`config.mk`:
```
export PLATFORM = asap7
export DESIGN_NAME = mips_mc_ctrl
export DESIGN_NICKNAME = d
export VERILOG_FILES = /design/src/rtl/mips_pkg.sv /design/src/rtl/mips_decode.sv /design/src/rtl/mips_mc_ctrl.sv
export SDC_FILE = /design/constraint.sdc
export NUM_CORES = 1
export LEC_CHECK = 0
export BUFFER_PORTS_ARGS = -buffer_cell BUFx4_ASAP7_75t_R
export CAP_MARGIN = 20
export CORE_UTILIZATION = 42
export CORNER = BC
export CTS_CLUSTER_SIZE = 20
export DETAILED_ROUTE_END_ITERATION = 12
export GPL_ROUTABILITY_DRIVEN = 1
export PLACE_DENSITY = 0.72
export RECOVER_POWER = 100
export SKIP_LAST_GASP = 1
export SYNTH_ARGS = -nofsm -noshare
export SYNTH_HDL_FRONTEND = slang
export SYNTH_SLANG_ARGS = --single-unit
```
`constraint.sdc`:
```
# times in ps, capacitances in fF
create_clock -name CLK -period 220 [get_ports CLK]
set_input_delay 11 -clock CLK [delete_from_list [all_inputs] [get_ports CLK]]
set_output_delay 11 -clock CLK [all_outputs]
set_load 1 [all_outputs]
```
`src/rtl/mips_pkg.sv`:
```
// Shared encodings for the multicycle MIPS control path: opcodes, funct codes,
// ALU/PC-source codes, FSM state encoding and the decoder payload.
package mips_pkg;

    localparam int unsigned XLEN = 32;
    localparam int unsigned RW   = 5;
    localparam int unsigned AOPW = 3;
    localparam int unsigned PCSW = 2;
    localparam int unsigned STW  = 3;

    localparam logic [5:0] OP_RTYPE = 6'h00;
    localparam logic [5:0] OP_ADDI  = 6'h08;
    localparam logic [5:0] OP_LW    = 6'h23;
    localparam logic [5:0] OP_SW    = 6'h2B;
    localparam logic [5:0] OP_BEQ   = 6'h04;
    localparam logic [5:0] OP_J     = 6'h02;

    localparam logic [5:0] FN_ADD = 6'h20;
    localparam logic [5:0] FN_SUB = 6'h22;
    localparam logic [5:0] FN_AND = 6'h24;
    localparam logic [5:0] FN_OR  = 6'h25;
    localparam logic [5:0] FN_SLT = 6'h2A;

    localparam logic [AOPW-1:0] ALU_ADD = 3'd0;
    localparam logic [AOPW-1:0] ALU_SUB = 3'd1;
    localparam logic [AOPW-1:0] ALU_AND = 3'd2;
    localparam logic [AOPW-1:0] ALU_OR  = 3'd3;
    localparam logic [AOPW-1:0] ALU_SLT = 3'd4;

    localparam logic [PCSW-1:0] PC_SEQ = 2'd0;
    localparam logic [PCSW-1:0] PC_BR  = 2'd1;
    localparam logic [PCSW-1:0] PC_JMP = 2'd2;

    typedef enum logic [STW-1:0] {
        S_FETCH  = 3'd0,
        S_DECODE = 3'd1,
        S_EXEC   = 3'd2,
        S_MEM    = 3'd3,
        S_WB     = 3'd4
    } state_e;

    typedef struct packed {
        logic [AOPW-1:0] alu_op;
        logic            alu_src_b;
        logic            wb_sel;
        logic [RW-1:0]   dr;
        logic            is_lw;
        logic            is_sw;
        logic            is_beq;
        logic            is_j;
        logic            is_wb;
        logic            illegal;
    } dec_t;

    function automatic logic [XLEN-1:0] sign_ext16(input logic [15:0] v);
        return {{16{v[15]}}, v};
    endfunction

endpackage

```
`src/rtl/mips_decode.sv`:
```
// Combinational instruction decoder: opcode/funct/register fields to control payload.
module mips_decode
    import mips_pkg::*;
(
    input  logic [5:0]    op_i,
    input  logic [5:0]    funct_i,
    input  logic [RW-1:0] rt_i,
    input  logic [RW-1:0] rd_i,
    output dec_t          dec_o
);

    always_comb begin
        dec_o        = '0;
        dec_o.alu_op = ALU_ADD;
        dec_o.dr     = rt_i;
        case (op_i)
            OP_RTYPE: begin
                dec_o.dr    = rd_i;
                dec_o.is_wb = 1'b1;
                case (funct_i)
                    FN_ADD:  dec_o.alu_op = ALU_ADD;
                    FN_SUB:  dec_o.alu_op = ALU_SUB;
                    FN_AND:  dec_o.alu_op = ALU_AND;
                    FN_OR:   dec_o.alu_op = ALU_OR;
                    FN_SLT:  dec_o.alu_op = ALU_SLT;
                    default: begin
                        dec_o.illegal = 1'b1;
                        dec_o.is_wb   = 1'b0;
                    end
                endcase
            end
            OP_ADDI: begin
                dec_o.alu_src_b = 1'b1;
                dec_o.is_wb     = 1'b1;
            end
            OP_LW: begin
                dec_o.alu_src_b = 1'b1;
                dec_o.wb_sel    = 1'b1;
                dec_o.is_lw     = 1'b1;
            end
            OP_SW: begin
                dec_o.alu_src_b = 1'b1;
                dec_o.is_sw     = 1'b1;
            end
            OP_BEQ: begin
                dec_o.alu_op = ALU_SUB;
                dec_o.is_beq = 1'b1;
            end
            OP_J:    dec_o.is_j    = 1'b1;
            default: dec_o.illegal = 1'b1;
        endcase
    end

endmodule

```
`src/rtl/mips_mc_ctrl.sv`:
```
// Multicycle MIPS control FSM (FETCH/DECODE/EXEC/MEM/WB) feeding the register file.
// Optional single-step gating of FETCH when STEP_EN is defined.
module mips_mc_ctrl
    import mips_pkg::*;
#(
    parameter int unsigned MEM_WAIT = 1
)
(
    input  logic              CLK,
    input  logic              RSTn,
    input  logic [XLEN-1:0]   Instr,
    input  logic              instr_valid,
    output logic              instr_ready,
`ifdef STEP_EN
    input  logic              step,
`endif
    input  logic              Zero,
    output logic [RW-1:0]     SR1,
    output logic [RW-1:0]     SR2,
    output logic [RW-1:0]     DR,
    output logic              RegW,
    output logic [XLEN-1:0]   Imm,
    output logic [AOPW-1:0]   ALUOp,
    output logic              ALUSrcB,
    output logic              WBSel,
    output logic              MemR,
    output logic              MemW,
    output logic              PCWrite,
    output logic [PCSW-1:0]   PCSrc,
    output logic              illegal,
    output logic [STW-1:0]    state_o
);

    localparam int unsigned CNT_W = (MEM_WAIT > 1) ? $clog2(MEM_WAIT) : 1;

    state_e            state_q, state_d;
    logic [XLEN-1:0]   ir_q, ir_d;
    logic [CNT_W-1:0]  cnt_q, cnt_d;
    logic              step_ok;
    dec_t              dec;

    mips_decode u_dec (
        .op_i    (ir_q[31:26]),
        .funct_i (ir_q[5:0]),
        .rt_i    (ir_q[20:16]),
        .rd_i    (ir_q[15:11]),
        .dec_o   (dec)
    );

`ifdef STEP_EN
    logic step_q, pend_q, pend_d;

    // A rising edge of step is latched until a fetch consumes it.
    always_comb begin
        step_ok = pend_q | (step & ~step_q);
        pend_d  = step_ok;
        if (state_q == S_FETCH && instr_valid && step_ok) begin
            pend_d = 1'b0;
        end
    end

    always_ff @(posedge CLK or negedge RSTn) begin
        if (!RSTn) begin
            step_q <= 1'b0;
            pend_q <= 1'b0;
        end else begin
            step_q <= step;
            pend_q <= pend_d;
        end
    end
`else
    assign step_ok = 1'b1;
`endif

    always_ff @(posedge CLK or negedge RSTn) begin
        if (!RSTn) begin
            state_q <= S_FETCH;
            ir_q    <= '0;
            cnt_q   <= '0;
        end else begin
            state_q <= state_d;
            ir_q    <= ir_d;
            cnt_q   <= cnt_d;
        end
    end

    // Fields come straight from the latched IR so they stay stable until the next fetch.
    assign SR1     = ir_q[25:21];
    assign SR2     = ir_q[20:16];
    assign DR      = dec.dr;
    assign Imm     = sign_ext16(ir_q[15:0]);
    assign ALUOp   = dec.alu_op;
    assign ALUSrcB = dec.alu_src_b;
    assign WBSel   = dec.wb_sel;
    assign state_o = state_q;

    always_comb begin
        state_d     = state_q;
        ir_d        = ir_q;
        cnt_d       = '0;
        instr_ready = 1'b0;
        RegW        = 1'b0;
        MemR        = 1'b0;
        MemW        = 1'b0;
        PCWrite     = 1'b0;
        PCSrc       = PC_SEQ;
        illegal     = 1'b0;
        case (state_q)
            S_FETCH: begin
                instr_ready = step_ok;
                if (instr_valid && step_ok) begin
                    ir_d    = Instr;
                    state_d = S_DECODE;
                end
            end
            S_DECODE: begin
                if (dec.illegal) begin
                    illegal = 1'b1;
                    PCWrite = 1'b1;
                    state_d = S_FETCH;
                end else begin
                    state_d = S_EXEC;
                end
            end
            S_EXEC: begin
                if (dec.is_beq) begin
                    PCWrite = 1'b1;
                    PCSrc   = Zero ? PC_BR : PC_SEQ;
                    state_d = S_FETCH;
                end else if (dec.is_j) begin
                    PCWrite = 1'b1;
                    PCSrc   = PC_JMP;
                    state_d = S_FETCH;
                end else if (dec.is_lw || dec.is_sw) begin
                    state_d = S_MEM;
                end else if (dec.is_wb) begin
                    state_d = S_WB;
                end else begin
                    state_d = S_FETCH;
                end
            end
            S_MEM: begin
                MemR = dec.is_lw;
                MemW = dec.is_sw;
                if (cnt_q == CNT_W'(MEM_WAIT - 1)) begin
                    if (dec.is_sw) begin
                        PCWrite = 1'b1;
                        state_d = S_FETCH;
                    end else begin
                        state_d = S_WB;
                    end
                end else begin
                    cnt_d = cnt_q + CNT_W'(1);
                end
            end
            S_WB: begin
                // r0 is hard-wired and r1 is overwritten by the switches every cycle.
                RegW    = (dec.dr > RW'(1));
                PCWrite = 1'b1;
                state_d = S_FETCH;
            end
            default: state_d = S_FETCH;
        endcase
    end

endmodule

```
## Word level (Yosys, flattened, before mapping)

Cells that the tools add are included.

| operators by class | value |
|---|---|
| reductions and logical operators | 8 |
| add/subtract/negate cells | 1 |
| multiplexer cells | 37 |
| order comparisons | 1 |
| equality and inequality tests | 16 |

Operators with widths:

| operator | count |
|---|---|
| 6-bit equality test, second input constant | 7 |
| 3-bit case mux with 4 select lines | 2 |
| 3-bit two-way mux | 7 |
| 1-bit two-way mux | 18 |
| 2-bit two-way mux | 5 |
| 5-bit OR reduction | 2 |
| 3-bit by 2-bit equality test with 1-bit output, second input constant | 2 |
| 6-bit by 2-bit equality test with 1-bit output, second input constant | 1 |
| 6-bit by 3-bit equality test with 1-bit output, second input constant | 1 |
| 6-bit by 4-bit equality test with 1-bit output, second input constant | 1 |
| 6-bit zero test | 1 |
| 3-bit case mux with 2 select lines | 1 |
| 5-bit by 1-bit > comparator with 1-bit output, second input constant | 1 |
| 5-bit two-way mux | 1 |
| 2-bit inequality test, second input constant | 2 |
| 1-bit case mux with 2 select lines | 2 |
| 1-bit case mux with 4 select lines | 1 |
| 2-bit AND reduction | 2 |
| 3-bit by 1-bit equality test with 1-bit output, second input constant | 1 |
| 3-bit equality test, second input constant | 1 |
| 3-bit zero test | 1 |
| 3-bit OR reduction | 1 |
| 1-bit adder, second input constant | 1 |
| 1-bit logical OR | 1 |

| storage, ports and cells | value |
|---|---|
| word-level logic and storage cells | 66 |
| output and inout bits | 63 |
| flip-flop bits (word level) | 36 |
| bits of input ports | 36 |

## Logic depth before layout (Yosys ltp)

Gate-level depths: netlist of run 1.

| depth | value |
|---|---|
| word-level depth | 9 |
| mapped depth | 6 |

## Modules after synthesis

From an unflattened synthesis of run 1, not the netlist that was laid out.

| unflattened totals | value |
|---|---|
| cell total of the unflattened synthesis | 262 |
| area, all modules | 32.134 µm² |

By module, submodules not included:

| module | cells each | instances | seq. area each (µm²) | area an instance (µm²) |
|---|---|---|---|---|
| mips_mc_ctrl | 211 | 1 | 13.268 | 27.221 |
| mips_decode | 51 | 1 | 0.000 | 4.913 |

## Worst setup path after synthesis of run 1

No wires, ideal clock.

| path | value |
|---|---|
| path type | flip-flop to output port |
| from | reg ir_q[29] |
| to | out ALUOp[0] |
| required time | 209.0 ps |
| slack | 25.0 ps |
| cell stages (with the launch flop) | 6 |
| data arrival time | 184.0 ps |
| cells stage by stage | DFFASRHQNx1 -> AND5x2 -> AND4x2 -> AND4x2 -> AO32x1 -> AO21x2 |

| on the way | value |
|---|---|
| cells in the longest elaborated chain, start to end | 2 |
| elaborated cells on any way between the ends | 3 |

Ends and longest elaborated chain:

| what | RTL line | text |
|---|---|---|
| start: declaration | mips_mc_ctrl.sv:37 | `logic [XLEN-1:0] ir_q, ir_d;` |
| start signal: assignment | mips_mc_ctrl.sv:82 | `ir_q <= ir_d;` |
| 6-bit by 3-bit equality test with 1-bit output / 6-bit zero test (equally long branches) | mips_decode.sv:16 | `case (op_i)` |
| 3-bit case mux with 2 select lines * | mips_decode.sv:16 |  |
| end: declaration | mips_mc_ctrl.sv:23 | `output logic [AOPW-1:0] ALUOp,` |

Every way passes the cells marked *; elsewhere a longest branch is shown, timed or not.

## Final worst setup path of run 1

| path | value |
|---|---|
| from | reg ir_q[27] |
| to | out ALUOp[0] |

The elaborated chain is that of the path after synthesis.

==> results of run 1 <==
## layout make-up
cell class | count | area (um2) | share of cell area
inverters | 32 | 1.400 | 0.03033
clock buffers | 8 | 0.7873 | 0.01706
tie cells | 35 | 1.531 | 0.03318
multi-input cells | 118 | 11.27 | 0.2442
repair buffers | 176 | 16.14 | 0.3498
well taps | 60 | 1.750 | 0.03791
flip-flops and latches | 35 | 13.27 | 0.2875
## cells by family after synthesis
family	Yosys count	synth area share
other	1	0.001476
buffers and inverters	83	0.1727
AOI/OAI and AO/OA	53	0.1658
xor gates and xnor gates	1	0.005413
and+or+nand+nor	64	0.2067
DFF	35	0.4478
## power breakdown
group	internal (mW)	switching, mW
clock network	0.0771	0.0769
logic	0.612	0.396
registers	0.393	0.0987
total	1.08	0.571
## Yosys cell counts, drive strengths merged
| cell | count |
|---|---|
| AND2 | 4 |
| AND3 | 10 |
| AND4 | 7 |
| AND5 | 2 |
| AO21 | 41 |
| AO22 | 1 |
| AO32 | 1 |
| BUF | 51 |
| DFFASRHQN | 35 |
| INV | 32 |
| NAND2 | 3 |
| NOR2 | 33 |
| NOR3 | 1 |
| OA21 | 7 |
| OA211 | 2 |
| OAI21 | 1 |
| OR2 | 1 |
| OR3 | 1 |
| OR4 | 1 |
| OR5 | 1 |
| TIEHI | 1 |
| XOR2 | 1 |
## per-stage QoR
stage          cell area (um2)  TNS (ps)  power, mW  cells  hold WS, ps
2_1_floorplan            31.11         0      1.141    271       -5.904
4_1_cts                  44.34    -37.16      1.636    440       0.1382
3_3_place_gp             40.08         0      1.441    388        24.04
5_1_grt                  46.15    -37.52      1.720    464      0.02243
6_report                 46.15    -13.01      1.653    464        1.739
3_5_place_dp             40.08         0      1.447    388        24.40
## flip-flops by register name, summed over array words and instances, names as in the netlist
name and count:
ir_q 32, state_o 3
## worst max path at each step
stage,start,end,slack [ps],cells past startpoint
floorplan,ir_q[29],ALUOp[0],25,5
global placement,ir_q[27],RegW,24,6
detailed placement,ir_q[29],RegW,21,6
CTS,ir_q[30],ALUOp[0],-14,6
global route,ir_q[27],ALUOp[0],-18,6
finish,ir_q[27],ALUOp[0],-11,6
## layer usage
layer	global-route usage	part of all wire	vias to the layer above
M3	0.1548	0.47	150
M6	0	0	0
M4	0.02846	0.089	52
M7	0	0	-
M5	0.03613	0.067	0
M2	0.1682	0.38	1317
M1	-	-	1018
## worst max-delay path, delay by kind of cell (launching register included)
family / cells / cell delay [ps]
buf+inv: 1 / 11
flops: 1 / 47
compound gates: 2 / 33
simple gates: 3 / 92
## what timing repair did
action	4_1_cts	5_1_grt
gates resized for setup	7	3
gates cloned	0	0
endpoints found under the setup margin	3	4
hold buffers	39	19
setup buffers	6	6
endpoints found under the hold margin	67	19
pin swaps	5	7
==> results.md, run 1 <==
Outcome:
- The flow ran to the end, but the final reports show violations.
- The checks that failed: setup timing.

Routing:
- In the detailed route, the total length drawn on M4 is 62 um.
- The length of the first detailed-routing pass in iterations is 4.
- The average routed wire per standard cell is 1.504 um.
- Summed over all layers, the routed wires come to 698 um.
- In the final routing, the length of wire on M2 measures 262 um.
- The number of DRC markers after the initial detailed-route iteration is 31.
- The via density per instance is 5.468.
- The number of antenna-violating nets in the routed design is 0.
- The via count of the routed design is 2537.
- After detailed routing, the number of remaining DRC violations is 0.
- The wire length on M3 is 325 um.

Cells and area:
- The final layout contains 439 nets.
- Measured on the finished design, the core utilization comes to 0.6806.
- In the layout the commonest cells are BUFx4_ASAP7_75t_R (94), BUFx2_ASAP7_75t_R (65), AO21x1_ASAP7_75t_R (40).
- Of the cells placed in the final design, the portion with a size suffix greater than 1 is 0.5149.
- Leaving out fill and tap cells, the most frequent cell in the layout is BUFx4_ASAP7_75t_R.
- The area growth from synthesis to layout is 55.76%.
- The total inserted antenna cells is 0.
- The filler cells instantiated in the layout total 394.

Pwr:
- The leakage power is 24.59 nW.
- The maximum ir drop on the vdd rail is 7.029 mV.
- Power spread over the standard cell area amounts to 35820 mW/mm2.

Timing:
- Headroom to the max-slew limit came out at 0.6254.
- The final setup skew is 2.985 ps.
- The highest attainable clock frequency is 4324 MHz.
- The number of max-slew violations in the final report is 0.
- The final number of setup-violating endpoints is 3.
- The minimum clock period is 231.2 ps.
- The worst-margin pin slew is 119.9 ps.
- The part of the cycle the worst path needs is 1.051.
- The count of final hold-check violations was 0.
- Setup repair after global routing could not meet its margin everywhere.
- Setup slack on the critical path of the routed design comes to -11.25 ps.

GRT:
- Entering global routing, the biggest net connects 41 pins.
- The global-route usage over all layers is 0.07910.
- For this run the aggregate overflow at the end of global routing stands at 0.
- The first global-routing pass estimated 1.113 mm of wire.
- The via count of the first global-routing pass is 2415.

Die:
- From bottom edge to top edge, the die measures 10.40 um.
- The floorplan core area is 67.80 um2.
- The number of cell rows is 30.
- The initial core utilization is 0.4370.
- The die covers 108.1 um2.
- 99 I/O pins were placed.
- Measured along the x axis, the die boundary spans 10.40 um.

Critical path:
- In this run the worst path has a maximum fanout of 4.
- The worst register-to-register path ends at ir_q[21].
- The number of cells on the worst reg-to-reg path is 5.
- The slowest stage cell on the critical path is DFFASRHQNx1_ASAP7_75t_R.
- The category of the critical setup timing path is reg -> out.
- Traced cell by cell, the critical path runs through AND5x2 -> AND4x2 -> AND4x2 -> AO32x1 -> AO21x2 -> BUFx6f.
- The biggest cell delay along the critical path is 47 ps.
- The startpoint of the most critical register-to-register path is state_o[2].
- STA puts the critical path data required time at 209 ps.
- Among the stages of the critical path, the cell type that occurs most often is AND4x2_ASAP7_75t_R.
- The sort of element at the end of the critical path is a primary output.
- The reg2reg setup slack is 33 ps.
- The worst setup path is launched from a flop.
- The critical path arrival is 220 ps.

Clock tree:
- Clock tree synthesis inserted a total of 5 buffers.
- Clock-pin slew was measured on the worst setup and hold paths at 23 ps.
- Clock latency on the worst-skew pair, taken at its later pin, is 37 ps.
- Counting along the longest clock path gives a buffer depth of 2.
- The H-tree level count is 2.
- The CTS tree is built.
- The number of clock sinks is 35.
- The tree is rooted in a BUFx2_ASAP7_75t_R.

Synthesis:
- Synthesis inferred 35 register bits.
- Of all cell types, the one taking the most synthesized area is DFFASRHQNx1_ASAP7_75t_R.
- The number of standard cells after synthesis is 237.
- The post-synthesis cell area is 29.63 um2.
- The share of the Yosys chip area taken by registers is 0.4478.
- By area the synthesized netlist is led by DFFASRHQNx1_ASAP7_75t_R (45%), BUFx2_ASAP7_75t_R (13%), AO21x1_ASAP7_75t_R (12%).
- The average cell area after synthesis is 0.1250 um2.
- The warning count from the yosys run is 1.
- Of the post-synthesis cell area, the dominant cell type holds 0.4478.
- The unique cell type count in the Yosys netlist is 26.

Worst hold path:
- The path class of the lowest-slack min-delay path is in -> reg.
- The cell depth of the worst hold path is 3.
- In this run the most critical hold path is launched from Instr[17].
- The endpoint of the worst hold-timing path is ir_q[17].

Placed design:
- Prior to clock tree synthesis, the placed netlist has a worst setup slack of 20.70 ps.
- The port buffer count is 98.
- The global placer's final weighted congestion is 0.5467.
- After legalization and detailed placement, the total HPWL measured 507.8 um.

Job:
- The number of violations of the max-capacitance limit is 0.
Note: power is estimated with default switching activity, not from simulation.
==> run 2: changes to the inputs <==
- ABC_AREA: default -> 1
- PLACE_DENSITY: 0.72 -> 0.7
==> run 2 against run 1 <==
Effect of this change: the flow now finishes without violations; via count is 12% higher; critical path depth up 3; non-clock buffer count fell by 12; die area grew 12%; global-route usage increased by 0.36 points; critical endpoint is now PCWrite; largest cell class unchanged; largest power group unchanged.
==> results.md, run 2 <==
Synthesis:
- The unique cell type count in the Yosys netlist is 23 (-12%).
- The area fraction of the dominant cell type after synthesis is 0.3879 (-0.05994).
- The most area-hungry cell type in the Yosys netlist is DFFASRHQNx1_ASAP7_75t_R.
- Sorting the synthesized cells by how often they occur yields BUFx2_ASAP7_75t_R (54), INVx1_ASAP7_75t_R (37), AND3x1_ASAP7_75t_R (35), DFFASRHQNx1_ASAP7_75t_R (35), AO21x1_ASAP7_75t_R (32).
- The average cell area after synthesis is 0.1213 um2 (-3.0%).
- The share of async-settable or async-resettable flops after synthesis came to 1.000 (unchanged).
- The number of standard cells after synthesis was 282 (+19%).
- The most used flip-flop cell after synthesis is DFFASRHQNx1_ASAP7_75t_R.
- The flip-flop and latch count after synthesis came to 35 (unchanged).
- The most frequent cell after synthesis is BUFx2_ASAP7_75t_R.
- The post-synthesis cell area is 34.21 um2 (+15%).
- The warning count from the yosys run is 1 (unchanged).
- After synthesis, the cell types taking the most area are DFFASRHQNx1_ASAP7_75t_R (39%), BUFx2_ASAP7_75t_R (12%), AND3x1_ASAP7_75t_R (9.0%).
- The sequential fraction of the synthesis area is 0.3879 (-0.05994).

Worst hold path:
- The endpoint of the worst hold-timing path is ir_q[31].
- The cell depth of the worst hold path is 3 (unchanged).
- The startpoint identified for the worst hold timing path is Instr[31].
- The path class of the lowest-slack min-delay path is in -> reg.

Die:
- The top-level port count was 99 (unchanged).
- The overall die width was 11.02 um (+6.0%).
- The number of cell rows was 33 (+10%).
- The overall die height came to 11.02 um (+6.0%).
- The floorplan core area is 79.87 um2 (+18%).
- The full die area is 121.5 um2 (+12%).
- The initial core utilization came to 0.4283 (-0.008732).

Routing:
- The number of antenna-violating nets in the routed design is 0 (unchanged).
- The average routed wire per standard cell is 1.609 um (+7.0%).
- The via count of the routed design is 2832 (+12%).
- The wire length the detailed router placed on M2 was 279 um (+6.5%).
- The sum of routed wire length over all layers is 803 um (+15%).
- The number of DRC markers after the initial detailed-route iteration was 48 (+55%).
- The via density per instance came to 5.675 (+3.8%).
- The length of the first detailed-routing pass in iterations is 4 (unchanged).
- The wire length on M3 is 404 um (+24%).
- The remaining design rule violation count is 0 (unchanged).
- The M4 routed wirelength is 87 um (+40%).

Timing:
- The worst-case headroom to the max-slew limit is 0.6385 (+0.01304).
- The worst-margin pin slew is 115.7 ps (-4.174 ps).
- The part of the cycle the worst path needs is 0.9938 (-0.05731).
- The final hold slack is 3.185 ps (+1.446 ps).
- The post-route setup TNS was 0 ps (+13.01 ps).
- The number of max-slew violations in the final report came to 0 (unchanged).
- The highest attainable clock frequency came to 4574 MHz (+5.8%).
- The minimum clock period is 218.6 ps (-12.61 ps).
- The final number of setup-violating endpoints was 0 (-3).
- The final setup skew was 3.241 ps (+0.2562 ps).
- The smallest setup slack after layout came to 1.361 ps (+12.61 ps).
- The count of final hold-check violations is 0 (unchanged).
- Setup repair after global routing could not meet its margin everywhere.

Pwr:
- The overall power of the completed layout came to 1.220 mW (-26%).
- The fraction of power consumed by combinational cells came to 0.583 (-0.027).
- The internal power component is 0.7586 mW (-30%).
- The leakage power is 27.61 nW (+12%).
- The power per cell area came to 24270 mW/mm2 (-32%).
- The clock network power share is 0.125 (+0.032).
- The portion of total power attributed to sequential cells is 0.292 (-0.005).
- The maximum ir drop on the vdd rail is 5.188 mV (-26%).
- The switching share of total power was 0.3783 (+0.03257).
- The power dissipated by switching net loads is 0.4615 mW (-19%).

GRT:
- The pin count of the biggest net entering global routing is 36 (-12%).
- The final global-route overflow total came to 0 (unchanged).
- The global-route usage over all layers is 0.08269 (+0.003596).
- The via count of the first global-routing pass is 2879 (+19%).
- The first-pass GRT wire length is 1.298 mm (+17%).

Critical path:
- The largest fanout of any net on the critical path is 4 (unchanged).
- The required time of the critical path is 209 ps (about the same).
- The slowest stage of the critical path is the DFFASRHQNx1_ASAP7_75t_R cell.
- The worst path buffer plus inverter count is 2 (+1).
- The capturing point of the worst reg2reg path is state_o[1].
- The biggest cell delay along the critical path is 57 ps (+11 ps).
- The critical path arrival came to 208 ps (-13 ps).
- The number of cells on the worst reg-to-reg path is 8 (+3).
- The reg2reg setup slack was 42 ps (+9 ps).
- The startpoint identified for the worst register-to-register timing path is ir_q[28].
- Walking the worst path, the cells encountered are NAND2x2 -> BUFx6f -> NOR2x2 -> NAND2x2 -> NAND2x1 -> NOR2x1 -> NAND2x1 -> OAI21x1 -> BUFx4f.
- The worst setup path is captured at a primary output.
- The startpoint type of the worst setup path is a flop.
- The cell family contributing the most delay on the critical path is simple AND/OR/NAND/NOR gates.
- The category of the critical setup timing path is reg -> out.

Cells and area:
- The summed area of non-filler cells in the final layout is 50.27 um2 (+8.9%).
- The top register by number of flip-flops is ir_q.
- The total inserted antenna cells is 0 (unchanged).
- The fraction of final layout cells with drive strength greater than 1 is 0.4480 (-0.06681).
- The area of the multi-input gates came to 15.47 um2 (+37%).
- The number of flip-flops in the largest register is 32 (unchanged).
- The net count of the finished layout is 468 (+6.6%).
- The library cell used most frequently in the layout, excluding fill and tap cells, is BUFx4_ASAP7_75t_R.
- The number of inserted filler cells in the final layout is 467 (+19%).
- The final cell utilization of the core is 0.6294 (-0.05122).
- The area used by sequential logic in the layout is 13.27 um2 (unchanged).
- From synthesis to final layout, the design area changed by 46.97%.
- Leaving out fill and tap cells, the most frequent cells in the layout are BUFx4_ASAP7_75t_R (95), BUFx2_ASAP7_75t_R (41).
- The post-route non-filler standard cell count is 499 (+7.5%).

Clock tree:
- The clock tree buffer depth is 2 (unchanged).
- The CTS tree is built.
- The H-tree level count was 2 (unchanged).
- The clock-pin slew on the worst setup and hold paths came to 24 ps (about the same).
- The number of buffers added by the clock tree synthesis step is 5 (unchanged).
- The cell sitting at the root of the clock tree is a BUFx2_ASAP7_75t_R.
- The number of clock sinks was 35 (unchanged).
- The worst-skew pair later-pin latency came to 38 ps (about the same).

Placed design:
- The port buffer count is 98 (unchanged).
- The HPWL reported at the end of detailed placement is 575.6 um (+13%).
- The number of placed instances with taps included was 430 (+11%).
- The total cell area at the placement stage is 44.03 um2 (+9.9%).
- The worst slack at placement is 17.34 ps (-3.353 ps).
- The global placer's final weighted congestion is 0.5429 (-0.70%).

Outcome:
- The run finished with clean final reports.

Job:
- The number of violations of the max-capacitance limit is 0 (unchanged).
[run 2: worst max-delay path by stage]
| stage | cells after the start | start | end | slack (ps) |
|---|---|---|---|---|
| floorplan | 7 | ir_q[26] | RegW | 41 |
| global placement | 8 | ir_q[28] | RegW | 21 |
| detailed placement | 8 | ir_q[28] | RegW | 17 |
| CTS | 8 | ir_q[29] | RegW | 0.3 |
| global route | 8 | ir_q[28] | RegW | -7 |
| finish | 9 | ir_q[28] | PCWrite | 1 |
[run 2: area by class of cell]
class,count,area share
Tap cell,66,0.03828
Multi-Input combinational cell,152,0.3077
Sequential cell,35,0.2639
Timing Repair Buffer,164,0.3089
Inverter,39,0.03596
Tie cell,35,0.03045
Clock buffer,8,0.01479
[run 2: logic make-up (layout without fill, tap and decap cells)]
| kind of cell | Yosys count | after routing | share of synthesized area |
|---|---|---|---|
| buf+inv | 94 | 211 | 0.1705 |
| flops | 35 | 35 | 0.3879 |
| simple gates | 103 | 103 | 0.3009 |
| other cells | 1 | 35 | 0.001279 |
| compound gates | 49 | 49 | 0.1394 |
[run 2: power groups by stage]
stage | Clock, mW | Sequential (mW) | Combinational [mW]
after floorplan | 0 | 0.348 | 0.450
after global placement | 0 | 0.365 | 0.596
after detailed placement | 0 | 0.367 | 0.600
after CTS | 0.154 | 0.356 | 0.685
after global routing | 0.161 | 0.361 | 0.744
final | 0.152 | 0.356 | 0.711
[run 2: worst min-delay path, delay by kind of cell]
family / cells / cell delay, ps
AO/OA/AOI/OAI: 1 / 16
buffers and inverters: 2 / 28
[run 2: timing repair]
item	4_1_cts	5_1_grt
pin swaps	16	13
resized for setup	11	5
setup endpoints to repair	11	8
endpoints found under the hold margin	67	0
setup buffers	18	9
hold buffers	34	0
[run 2: per-layer routing]
metal / up-vias / part of all wire / GRT usage
M1: 1119 / - / -
M2: 1496 / 0.35 / 0.1703
M3: 170 / 0.50 / 0.1704
M4: 47 / 0.11 / 0.03581
M5: 0 / 0.041 / 0.02730
M6: 0 / 0 / 0
M7: - / 0 / 0
